**src/rtl/mem_fifo_pkg.sv**
```systemverilog
// ============================================================================
// mem_fifo_pkg : shared defaults, address-width helper and memory op encoding
// Revision 1.0 - initial release
// ============================================================================
`default_nettype none

package mem_fifo_pkg;

  localparam int WIDTH_DEF = 8;
  localparam int DEPTH_DEF = 8;

  // One-hot memory operation encoding: bit0 = write, bit1 = read
  localparam logic [1:0] C_OP_IDLE = 2'b00;
  localparam logic [1:0] C_OP_WR   = 2'b01;
  localparam logic [1:0] C_OP_RD   = 2'b10;

  function automatic int aw_of(input int depth);
    int a;
    a = 0;
    for (int i = 0; i < 31; i++) begin
      if ((1 << i) < depth) a = i + 1;
    end
    return a;
  endfunction

endpackage

`default_nettype wire

```
**src/rtl/mem_fifo_ptr.sv**
```systemverilog
// ============================================================================
// mem_fifo_ptr : AW-bit wrap-around pointer with increment enable
// Revision 1.0 - initial release
// ============================================================================
`default_nettype none

module mem_fifo_ptr #(
  parameter int AW = 3
) (
  input  logic          clk,
  input  logic          rst_n,
  input  logic          inc,
  output logic [AW-1:0] ptr
);

  logic [AW-1:0] r_ptr;

  // Depth is a power of two, so natural overflow gives the DEPTH-1 -> 0 wrap
  always_ff @(posedge clk or negedge rst_n) begin
    if (!rst_n)   r_ptr <= '0;
    else if (inc) r_ptr <= r_ptr + AW'(1);
  end

  assign ptr = r_ptr;

endmodule

`default_nettype wire

```
**src/rtl/mem_fifo_ctrl.sv**
```systemverilog
// ============================================================================
// mem_fifo_ctrl : valid/ready FIFO controller in front of a 1-port sync memory
// Optional MEM_FIFO_BYPASS_EN: empty-FIFO pushes go straight to the output reg
// Revision 1.0 - initial release
// ============================================================================
`default_nettype none

module mem_fifo_ctrl
  import mem_fifo_pkg::*;
#(
  parameter  int WIDTH = WIDTH_DEF,
  parameter  int DEPTH = DEPTH_DEF,
  localparam int AW    = aw_of(DEPTH)
) (
  input  logic             clk,
  input  logic             rst_n,
  input  logic             in_valid,
  output logic             in_ready,
  input  logic [WIDTH-1:0] in_data,
  output logic             out_valid,
  input  logic             out_ready,
  output logic [WIDTH-1:0] out_data,
  output logic             mem_wr,
  output logic             mem_rd,
  output logic [AW-1:0]    mem_addr,
  output logic [WIDTH-1:0] mem_wdata,
  input  logic [WIDTH-1:0] mem_rdata,
  output logic [AW:0]      count
);

  localparam logic [AW:0] C_FULL = (AW+1)'(DEPTH);

  logic [AW:0]      r_mcount;
  logic             r_rd_pend;
  logic             r_out_valid;
  logic [WIDTH-1:0] r_out_data;
  logic [AW-1:0]    w_wptr;
  logic [AW-1:0]    w_rptr;
  logic             w_rd_go;
  logic             w_push;
  logic             w_bypass;
  logic [1:0]       w_mem_op;

  assign count = r_mcount + {{AW{1'b0}}, r_rd_pend} + {{AW{1'b0}}, r_out_valid};

  assign w_rd_go  = (r_mcount != '0) && !r_rd_pend && (!r_out_valid || out_ready);
  assign in_ready = (r_mcount != C_FULL) && !w_rd_go;
  assign w_push   = in_valid && in_ready;

`ifdef MEM_FIFO_BYPASS_EN
  // Output register is free (or being freed) and nothing older is queued
  assign w_bypass = w_push && (r_mcount == '0) && !r_rd_pend && (!r_out_valid || out_ready);
`else
  assign w_bypass = 1'b0;
`endif

  assign w_mem_op  = w_rd_go             ? C_OP_RD :
                     (w_push && !w_bypass) ? C_OP_WR : C_OP_IDLE;
  assign mem_wr    = (w_mem_op == C_OP_WR);
  assign mem_rd    = (w_mem_op == C_OP_RD);
  assign mem_addr  = w_rd_go ? w_rptr : w_wptr;
  assign mem_wdata = in_data;

  mem_fifo_ptr #(.AW(AW)) u_wptr (
    .clk   (clk),
    .rst_n (rst_n),
    .inc   (mem_wr),
    .ptr   (w_wptr)
  );

  mem_fifo_ptr #(.AW(AW)) u_rptr (
    .clk   (clk),
    .rst_n (rst_n),
    .inc   (mem_rd),
    .ptr   (w_rptr)
  );

  always_ff @(posedge clk or negedge rst_n) begin
    if (!rst_n) begin
      r_mcount  <= '0;
      r_rd_pend <= 1'b0;
    end else begin
      r_rd_pend <= mem_rd;
      if (mem_wr)      r_mcount <= r_mcount + (AW+1)'(1);
      else if (mem_rd) r_mcount <= r_mcount - (AW+1)'(1);
    end
  end

  // A capture takes precedence over a pop so the head never goes invalid mid-stream
  always_ff @(posedge clk or negedge rst_n) begin
    if (!rst_n) begin
      r_out_valid <= 1'b0;
      r_out_data  <= '0;
    end else if (r_rd_pend) begin
      r_out_valid <= 1'b1;
      r_out_data  <= mem_rdata;
    end else if (w_bypass) begin
      r_out_valid <= 1'b1;
      r_out_data  <= in_data;
    end else if (r_out_valid && out_ready) begin
      r_out_valid <= 1'b0;
    end
  end

  assign out_valid = r_out_valid;
  assign out_data  = r_out_data;

endmodule

`default_nettype wire
```
**config.mk**
```make
export PLATFORM = ihp-sg13g2
export DESIGN_NAME = mem_fifo_ctrl
export DESIGN_NICKNAME = d
export VERILOG_FILES = /design/src/rtl/mem_fifo_pkg.sv /design/src/rtl/mem_fifo_ptr.sv /design/src/rtl/mem_fifo_ctrl.sv
export SDC_FILE = /design/constraint.sdc
export NUM_CORES = 1
export LEC_CHECK = 0
export ABC_AREA = 0
export BUFFER_PORTS_ARGS = -buffer_cell sg13g2_buf_2
export CAP_MARGIN = 0
export CORE_MARGIN = 20
export CORE_UTILIZATION = 44
export DETAILED_ROUTE_END_ITERATION = 8
export GPL_TIMING_DRIVEN = 0
export PLACE_DENSITY = 0.76
export SYNTH_ARGS = -nofsm -noshare
export SYNTH_HDL_FRONTEND = slang
export SYNTH_SLANG_ARGS = --single-unit
```
**constraint.sdc**
```tcl
create_clock -name clk -period 0.8 [get_ports clk]
set_input_delay 0 -clock clk [delete_from_list [all_inputs] [get_ports clk]]
set_output_delay 0 -clock clk [all_outputs]
set_load 0.02 [all_outputs]
```
# After elaboration in Yosys (flattened, before gate mapping)
# Cells that the tools add are included.
[totals]
regBits = 20
in_bits = 20
out_inout_bits = 27
word_cells = 35
[op_classes]
n_addsub = 6
n_eq_ne = 3
n_mux = 8
reduce_logical = 12
[ops]
columns = ["cell", "n"]
rows = [
  ["adder 4 x 1 -> 4 bit", 2],
  ["two-way mux 4 bit", 2],
  ["two-way mux 8 bit", 1],
  ["adder 3 x 1 -> 3 bit, second input constant", 2],
  ["logical AND 1 bit", 5],
  ["adder 4 x 1 -> 4 bit, second input constant", 1],
  ["inequality test 4 bit, second input constant", 1],
  ["nonzero test 2 bit", 2],
  ["nonzero test 4 bit", 1],
  ["subtractor 4 x 1 -> 4 bit, second input constant", 1],
  ["zero test 1 bit", 3],
  ["two-way mux 1 bit", 3],
  ["two-way mux 3 bit", 1],
  ["== test 2 x 1 -> 1 bit, second input constant", 1],
  ["== test 2 bit, second input constant", 1],
  ["two-way mux 2 bit", 1],
  ["logical OR 1 bit", 1],
]

# Depth between registers and ports, before layout
# Gate-level depths: netlist (run 1).
[logic_depth]
word_depth = 11
mapped_depth = 5
mapped_depth_nobuf = 4

# Hierarchy
# From an unflattened synthesis (run 1), not the netlist that was laid out.
[hier_totals]
cells_unflattened = 99
hier_area_um2 = 1968.6
[by_module_without_submodules]
columns = ["mod", "n_inst", "cells_each", "area_per_inst_um2", "seq_area_each_um2"]
rows = [
  ["mem_fifo_ctrl", 1, 83, 1554.9, 685.8],
  ["mem_fifo_ptr", 2, 8, 206.8, 147.0],
]

# Worst setup path after synthesis (run 1)
# Ideal clock, no wire load.
[synth_path]
kind = "register to register"
startpoint = "reg r_out_valid, in the netlist out_valid"
endpoint = "reg u_rptr.r_ptr[2], in the netlist u_rptr.ptr[2]"
setup_time_ns = 0.122
t_arrival_ns = 0.898
required_time_ns = 0.678
path_slack_ns = -0.220
stages_incl_launch_ff = 5
n_path_buf = 0
synth_period_minus_slack_ns = 1.020
path_cell_list = "dfrbpq_1 > nor2b_1 > nor3_2 > nand3_1 > xnor2_1"
[synth_via]
elab_chain_cells = 9
[synth_rtl]
columns = ["element", "line_no", "text"]
rows = [
  ["from (decl)", "mem_fifo_ctrl.sv:35", "logic r_out_valid;"],
  ["from (signal assigned)", "mem_fifo_ctrl.sv:92", "r_out_valid <= 1'b0;"],
  ["from (signal assigned)", "mem_fifo_ctrl.sv:95", "r_out_valid <= 1'b1;"],
  ["from (signal assigned)", "mem_fifo_ctrl.sv:98", "r_out_valid <= 1'b1;"],
  ["zero test 1 bit *", "mem_fifo_ctrl.sv:46", "assign w_rd_go = (r_mcount != '0) && !r_rd_pend && (!r_out_valid || out_ready);"],
  ["logical OR 1 bit *", "mem_fifo_ctrl.sv:46", ""],
  ["logical AND 1 bit *", "mem_fifo_ctrl.sv:46", ""],
  ["zero test 1 bit", "mem_fifo_ctrl.sv:47", "assign in_ready = (r_mcount != C_FULL) && !w_rd_go;"],
  ["logical AND 1 bit", "mem_fifo_ctrl.sv:47", ""],
  ["logical AND 1 bit", "mem_fifo_ctrl.sv:48", "assign w_push = in_valid && in_ready;"],
  ["two-way mux 1 bit", "mem_fifo_ctrl.sv:58", "(w_push && !w_bypass) ? C_OP_WR : C_OP_IDLE;"],
  ["two-way mux 2 bit *", "mem_fifo_ctrl.sv:57", "assign w_mem_op = w_rd_go ? C_OP_RD :"],
  ["== test 2 bit *", "mem_fifo_ctrl.sv:60", "assign mem_rd = (w_mem_op == C_OP_RD);"],
  ["via mem_rd", "mem_fifo_ctrl.sv:24", "output logic mem_rd,"],
  ["to (signal assigned)", "mem_fifo_ptr.sv:21", "else if (inc) r_ptr <= r_ptr + AW'(1);"],
  ["to (decl)", "mem_fifo_ptr.sv:16", "logic [AW-1:0] r_ptr;"],
]
# The timed path passes the listed nets; every way through them passes the cells marked *.
# A chain may end at the register's enable or synchronous reset.

# Final worst setup path (run 1)
[layout_path]
startpoint = "reg r_mcount[2]"
endpoint = "out mem_addr[1]"
[layout_via]
elab_chain_cells = 4
[layout_rtl]
columns = ["element", "line_no", "text"]
rows = [
  ["from (decl)", "mem_fifo_ctrl.sv:33", "logic [AW:0] r_mcount;"],
  ["from (signal assigned)", "mem_fifo_ctrl.sv:84", "if (mem_wr) r_mcount <= r_mcount + (AW+1)'(1);"],
  ["from (signal assigned)", "mem_fifo_ctrl.sv:85", "else if (mem_rd) r_mcount <= r_mcount - (AW+1)'(1);"],
  ["nonzero test 4 bit", "mem_fifo_ctrl.sv:46", ""],
  ["logical AND 1 bit (2 in series)", "mem_fifo_ctrl.sv:46", ""],
  ["two-way mux 3 bit", "mem_fifo_ctrl.sv:61", "assign mem_addr = w_rd_go ? w_rptr : w_wptr;"],
  ["to (decl)", "mem_fifo_ctrl.sv:25", "output logic [AW-1:0] mem_addr,"],
]
# No other way between the ends.

==> results of run 1 <==
==> cells by family (layout without fill, tap and decap cells) <==
family,Yosys count,count (layout),synth area share [%]
xor+xnor,12,12,8.96
simple gates,29,29,15.0
buf+inv,18,103,8.22
mux,10,10,9.34
flops,20,20,50.4
compound gates,15,15,8.03
==> power groups by stage <==
stage	logic, W	clock network [W]	registers (W)
floorplan	0.00152	0	0.00239
global placement	0.00234	0	0.00229
detailed placement	0.00244	0	0.00232
CTS	0.00339	0.000401	0.00232
global route	0.00390	0.000452	0.00238
finish	0.00366	0.000393	0.00235
==> worst max-delay path, cell delays in order, from the launching register on <==
cell      delay (ps)
dfrbpq_2         210
buf_8             80
nor4_2           190
nor3_2           100
buf_8            100
mux2_2           150
buf_8             80
==> stage by stage <==
stage / instances / setup WS [ps] / power [W] / TNS, ps
finish: 189 / -305 / 0.00640 / -3670
detailed placement: 150 / -384 / 0.00476 / -3990
global placement: 142 / -162 / 0.00464 / -1200
global route: 189 / -366 / 0.00673 / -4930
floorplan: 104 / -178 / 0.00391 / -803
CTS: 184 / -264 / 0.00611 / -3360
==> what timing repair did <==
action	CTS	global route
gates resized for setup	33	20
setup buffers	29	11
pin swaps	9	16
setup endpoints to repair	26	25
hold buffers	8	0
hold endpoints to repair	8	0
==> routing by layer <==
metal   track usage (%)  part of all wire, %  wire length (um)
Metal4                0                  1.7                81
Metal3             9.47                   47              2240
Metal2             15.3                   52              2500
Metal5                0                    0                 0
==> flip-flops by register name (all words and copies together), names as in the netlist <==
register,cells
out_valid,1
out_data,8
u_wptr.ptr,3
r_rd_pend,1
u_rptr.ptr,3
r_mcount,4
==> worst min-delay path by stage <==
stage | start | to | cells after the start
finish | in_valid | u_wptr.ptr[0] | 3
global route | in_valid | u_wptr.ptr[0] | 3
CTS | in_valid | u_wptr.ptr[0] | 3
detailed placement | in_data[2] | mem_wdata[2] | 2
global placement | in_data[2] | mem_wdata[2] | 2
floorplan | in_data[0] | mem_wdata[0] | 1
==> layout make-up <==
cell class	instances	area [um2]	share of cell area [%]
Timing Repair Buffer	78	983	32.4
Inverter	6	36.3	1.20
Clock buffer	8	67.1	2.21
Multi-Input combinational cell	66	829	27.3
Sequential cell	20	991	32.6
Buffer	11	129	4.24
==> placed cells by master (no fill, tap or decap), types with 3 or more instances in the layout <==
master / Yosys / final
buf_2: 0 / 44
buf_1: 9 / 30
dfrbpq_1: 20 / 14
buf_8: 2 / 10
xnor2_1: 10 / 10
mux2_1: 10 / 8
dlygate4sd3_1: 0 / 8
dfrbpq_2: 0 / 6
o21ai_1: 5 / 5
nand3_1: 5 / 5
inv_1: 6 / 4
a21oi_1: 5 / 4
buf_16: 0 / 4
nand2_2: 1 / 3
nand2_1: 5 / 3
and2_1: 3 / 3
==> results.cfg, run 1 <==
[worst_setup_path]
reg2regPathDepth = 7
crit_arrival_ps = 1110
rr_startpoint = r_mcount[2]
cp_data_required_time_ps = 800
endpoint = mem_addr[1]
critical_path_class = reg2out
critPathLaunchType = flip-flop
ff2ff_setup_slack_ps = -220
endpoint_kind = primary output
r2r_end = u_rptr.ptr[0]
cp-startpoint = r_mcount[2]
cp_max_fo = 7

[synthesis]
synthMostInstantiatedCell = dfrbpq_1
synth_common_cells = dfrbpq_1 (20), mux2_1 (10), xnor2_1 (10)
synth_ff_type = dfrbpq_1
synth.area.top_cells = dfrbpq_1 (50%), mux2_1 (9.3%), xnor2_1 (7.5%)
postSynthAreaPerCell_um2 = 18.7
synthesis.nets = 124
ys_seq_elements = 20
synth_area_leader_cell = dfrbpq_1
synthDistinctLibCells = 26
yosysWarningCount = 1
yosysTopAreaCellShare_pct = 50.4
yosysSeqAreaShare_pct = 50.4
netlist_area_um2 = 1940
synthCells = 104

[placement]
place.gp.congestion = 0.600
io_buffers = 38
placed_area_um2 = 2350
place_hpwl_um = 3190

[global_routing]
antenna_found_initial = 0
gr-total-overflow = 0
grt_max_degree = 9
grt_pass1_vias = 1039
grt_use_total_pct = 6.00
grt_pass1_wl_um = 7010

[drt]
wl_per_cell_um = 25.5
wl_um = 4820
route.detailed.drc = 0
drtIter0Drc = 64
vias = 1001
firstDrtPassIters = 4
ant_nets = 0
via_per_inst = 5.30

[timing]
timing.final.max_slew_violations = 0
fmaxAchievable_mhz = 905
whs_ps = 24.8
clock-skew-final_ps = 9.63
period_needed_ps = 1110
worst_pin_slew_ps = 242
drv_fanout = 0
maxSlewHeadroom_pct = 90.3
finalCritPeriodShare_pct = 138
hold_viol_final = 0
setup_viol = 20
rsz0062_at_grt = yes
setup_slack_ps = -305

[status]
violations = setup timing
outcome = finished, violations left

[power_and_ir_drop]
power_frac_comb_pct = 57.2
internal_power_w = 0.00435
ir_worst_vdd_mv = 16.4
powerDensity_nw_per_um2 = 2110
pwr-share-seq_pct = 36.7
total_leakage_power_nw = 92.5
swShare_pct = 32.0
switchingPower_w = 0.00205
pwr-share-clk_pct = 6.1

[clocking]
cts.sinks = 20
h-tree-depth = 2
cts_tree = done
numCtsBuffers = 5
clk-insertion-delay-late_ps = 200
root_buffer = buf_2
clk_pin_slew_ps = 70
clockBufferDepth = 2

[die]
dieArea_um2 = 11300
die_x_um = 106
initial_utilization_pct = 48.5
tap_cells = 0
core_area_um2 = 4010
ioPinCount = 47
row_count = 16
die_h_um = 106

[finish]
area_growth_pct = 56.2
diodes = 0
drive_above_1_share_pct = 41.8
nFillCells = 162
fin_area_um2 = 3040
layout.nets = 208
fin_util_pct = 75.8

[flow_run]
drv_cap = 0

[hold_path]
hold_class = in2reg
Note: power is estimated with default switching activity, not from simulation.
==> run 2: changes to the inputs <==
==> constraint.sdc (replaced) <==
create_clock -name clk -period 0.8 [get_ports clk]
set_input_delay 0 -clock clk [delete_from_list [all_inputs] [get_ports clk]]
set_output_delay 0 -clock clk [all_outputs]
set_load 0.005 [all_outputs]
==> results.cfg, run 2 (synthesis results as in run 1) <==
[timing]
hold_viol_final = 0
setup_tns_ps = -3290
timing.final.max_slew_violations = 0
maxSlewHeadroom_pct = 90.0
setup_slack_ps = -282
finalCritPeriodShare_pct = 135
setup_viol = 20
worst_pin_slew_ps = 251
whs_ps = 77.0
period_needed_ps = 1080
rsz0062_at_grt = yes
clock-skew-final_ps = 11.2
fmaxAchievable_mhz = 924
drv_fanout = 0

[clocking]
clk_pin_slew_ps = 70
numCtsBuffers = 5
h-tree-depth = 2
root_buffer = buf_2
clockBufferDepth = 2
cts.sinks = 20
clk-insertion-delay-late_ps = 200
cts_tree = done

[status]
violations = setup timing
outcome = finished, violations left

[power_and_ir_drop]
pwr-share-clk_pct = 6.5
power_frac_comb_pct = 52.8
total_leakage_power_nw = 91.3
powerDensity_nw_per_um2 = 1940
switchingPower_w = 0.00166
ir_worst_vdd_mv = 16.5
internal_power_w = 0.00411
swShare_pct = 28.7
pwr-share-seq_pct = 40.7

[finish]
layout.nets = 209
multi_input_area_um2 = 824
layout_commonest_cell = buf_2
largest_reg_flops = 8
drive_above_1_share_pct = 39.2
diodes = 0
final-seq-area_um2 = 991
layout.cells.most_common_list = buf_2 (45), buf_1 (32), dfrbpq_1 (14)
nFillCells = 184
stdcell_count = 189
area_growth_pct = 53.2

[worst_setup_path]
crit_arrival_ps = 1080
cp_max_fo = 7
cp_top_family = simple AND/OR/NAND/NOR gates
critical_path_class = reg2out
cp_data_required_time_ps = 800
slowest_delay_ps = 220
critPathLaunchType = flip-flop
endpoint_kind = primary output
slowest_stage = dfrbpq_2
path_cells = buf_16 > nor4_2 > nor3_2 > buf_8 > mux2_1 > buf_2
critPathBufInv = 3

[drt]
firstDrtPassIters = 4
drt-metal2-wl_um = 2770
wl_per_cell_um = 26.9
vias = 1061
ant_nets = 0
dr_wl_metal3_um = 2170
route.top_layer_used = Metal4
drtIter0Drc = 79
route.detailed.drc = 0
wl_um = 5090
via_per_inst = 5.61
wl_metal4_um = 150

[die]
initial_utilization_pct = 48.5
ioPinCount = 47
die_h_um = 106
row_count = 16
core_area_um2 = 4010
die_x_um = 106
dieArea_um2 = 11300
tap_cells = 0

[global_routing]
gr-total-overflow = 0
grt_pass1_vias = 1060
grt_use_total_pct = 6.06
grt_max_degree = 9
grt_pass1_wl_um = 7120
antenna_found_initial = 0

[flow_run]
drv_cap = 0

[placement]
io_buffers = 38
place.gp.congestion = 0.618
place_hpwl_um = 3210
dp_cells = 150
place_ws_ps = -346

[hold_path]
hold_class = in2reg
-- run 2: worst paths after layout --
check	to	slack, ps	from	cells after the start
max	mem_addr[2]	-280	r_mcount[2]	6
min	r_mcount[0]	80	in_valid	3
max reg2reg	u_rptr.ptr[2]	-210	r_mcount[2]	7
min reg2reg	u_wptr.ptr[0]	300	u_wptr.ptr[0]	1
max in group asynchronous	out_data[6]	350	rst_n	3
min in group asynchronous	r_mcount[1]	210	rst_n	2
-- run 2: metal layers --
layer / GRT usage, % / vias to the layer above
Metal2: 15.8 / 500
Metal1: - / 532
Metal5: 0 / -
Metal4: 0 / 0
Metal3: 9.24 / 29
-- run 2: worst min-delay path: stages --
cell,delay [ps]
buf_2,70
inv_1,80
a221oi_1,90
-- run 2: per-stage QoR --
step                      cell area [um2]  util, %  total power (W)
after detailed placement             2350     58.7          0.00436
after floorplan                      1950        -          0.00353
after global routing                 2980     74.3          0.00612
after CTS                            2830     70.7          0.00553
after global placement               2290     57.2          0.00425
final                                2980     74.3          0.00577
-- run 2: area by class of cell --
| type | count | area share (%) |
|---|---|---|
| timing repair buffer | 79 | 31.3 |
| multi-input combinational | 66 | 27.7 |
| sequential | 20 | 33.3 |
| clock buffer | 7 | 2.01 |
| buffer | 11 | 4.33 |
| inverter | 6 | 1.46 |
-- run 2: repair_timing --
action                                  CTS  global route
cloned                                    0             0
hold endpoints to repair                  4             4
endpoints found under the setup margin   26            21
pin swaps                                 9            15
setup buffers                            20             7
hold buffers                              4             4
resized for setup                        31            20
-- run 2: power groups by stage --
stage | clock network [W] | logic (W) | registers, W
6_report | 0.000375 | 0.00304 | 0.00235
5_1_grt | 0.000425 | 0.00331 | 0.00238
4_1_cts | 0.000375 | 0.00284 | 0.00232
3_5_place_dp | 0 | 0.00204 | 0.00232
3_3_place_gp | 0 | 0.00195 | 0.00230
2_1_floorplan | 0 | 0.00126 | 0.00227
==> run 3: changes to the inputs <==
- CORE_UTILIZATION: 44 -> 43
- PLACE_DENSITY: 0.76 -> 0.75
==> results.cfg, run 3 (synthesis results as in run 1) <==
[worst_setup_path]
critical_path_class = reg2out
critPathBufInv = 3
cp-startpoint = r_mcount[0]
critPathLaunchType = flip-flop
endpoint_kind = primary output
rr_startpoint = r_mcount[2]
slowest_delay_ps = 210
cp_top_family = simple AND/OR/NAND/NOR gates
cp_common_cell = buf_8
crit_arrival_ps = 1060
cp_max_fo = 6
cp_data_required_time_ps = 800
slowest_stage = dfrbpq_2
path_cells = buf_8 > nor4_2 > nor3_2 > buf_8 > mux2_1 > buf_2

[finish]
area_growth_pct = 52.0
diodes = 0
largest_reg_flops = 8
layout_commonest_cell = buf_2
drive_above_1_share_pct = 38.9
stdcell_count = 185
fin_area_um2 = 2950
layout.cells.most_common_list = buf_2 (45), buf_1 (31), dfrbpq_1 (15)
nFillCells = 205
layout.nets = 204

[drt]
drtIter0Drc = 59
wl_metal4_um = 118
wl_um = 4490
dr_wl_metal3_um = 1960
via_per_inst = 5.28
firstDrtPassIters = 4
route.detailed.drc = 0
vias = 977
ant_nets = 0
wl_per_cell_um = 24.2
drt-metal2-wl_um = 2410

[die]
initial_utilization_pct = 45.3
core_area_um2 = 4290
row_count = 17
die_x_um = 107
ioPinCount = 47
dieArea_um2 = 11500
tap_cells = 0
die_h_um = 107

[power_and_ir_drop]
ir_worst_vdd_mv = 15.0
total_leakage_power_nw = 109
finalPower_w = 0.00575
powerDensity_nw_per_um2 = 1950

[clocking]
clockBufferDepth = 2
root_buffer = buf_2
clk_pin_slew_ps = 60
numCtsBuffers = 5
cts.sinks = 20
h-tree-depth = 2
cts_tree = done
clk-insertion-delay-late_ps = 190

[timing]
rsz0062_at_grt = yes
period_needed_ps = 1060
finalCritPeriodShare_pct = 133
drv_fanout = 0
worst_pin_slew_ps = 225
setup_viol = 20
hold_viol_final = 0
clock-skew-final_ps = 8.57
fmaxAchievable_mhz = 943
setup_slack_ps = -261
whs_ps = 4.67
timing.final.max_slew_violations = 0
maxSlewHeadroom_pct = 91.0

[global_routing]
antenna_found_initial = 0
grt_max_degree = 9
grt_pass1_vias = 1047
grt_pass1_wl_um = 6790
grt_use_total_pct = 5.58
gr-total-overflow = 0

[placement]
place_ws_ps = -374
place_hpwl_um = 3290
dp_cells = 150
place.gp.congestion = 0.508
io_buffers = 38
placed_area_um2 = 2350

[flow_run]
drv_cap = 0

[hold_path]
worstHoldStart = mem_rdata[5]
hold_class = in2reg

[status]
violations = setup timing
outcome = finished, violations left
[run 3: changes by cell type in the layout (fill, tap and decap cells not counted), sizes merged]
cell	before	now
dlygate4sd3	8	5
buf	89	88
[run 3: per-layer routing]
| metal | track usage (%) | share of wire, % | vias to the layer above |
|---|---|---|---|
| Metal5 | 0 | 0 | - |
| Metal4 | 0 | 2.6 | 0 |
| Metal1 | - | - | 524 |
| Metal2 | 13.9 | 54 | 428 |
| Metal3 | 9.01 | 44 | 25 |
[run 3: timing repair]
action                     CTS  global route
hold endpoints to repair     4             1
setup buffers               16            10
hold buffers                 4             1
pin swaps                   13            12
setup endpoints to repair   26            21
resized for setup           32            16
[run 3: cell type report]
type / instances / area [um2] / share of cell area (%)
plain buffers: 11 / 129 / 4.36
clock buffers: 8 / 67.1 / 2.27
inverters: 6 / 39.9 / 1.35
multi-input cells: 66 / 818 / 27.7
flip-flops and latches: 20 / 989 / 33.5
repair buffers: 74 / 911 / 30.8
[run 3: path summary, 6_finish.rpt]
check	end	slack [ps]	cells past startpoint
worst min register to register	u_wptr.ptr[2]	280	1
max in group asynchronous	out_data[1]	360	3
worst max-delay path	mem_addr[2]	-260	6
min in group asynchronous	r_mcount[2]	150	2
worst max register to register	u_wptr.ptr[2]	-250	7
worst min-delay path	out_data[5]	5	2
[run 3: where the power goes]
part           internal [W]  switching [W]
clock              0.000166       0.000221
sequential          0.00207       0.000264
combinational       0.00192        0.00110
[run 3: stage by stage]
stage | utilization [%] | setup TNS (ps)
5_1_grt | 68.9 | -5170
3_5_place_dp | 54.8 | -4170
2_1_floorplan | - | -117
6_report | 68.9 | -3620
4_1_cts | 65.3 | -3370
3_3_place_gp | 53.4 | -991
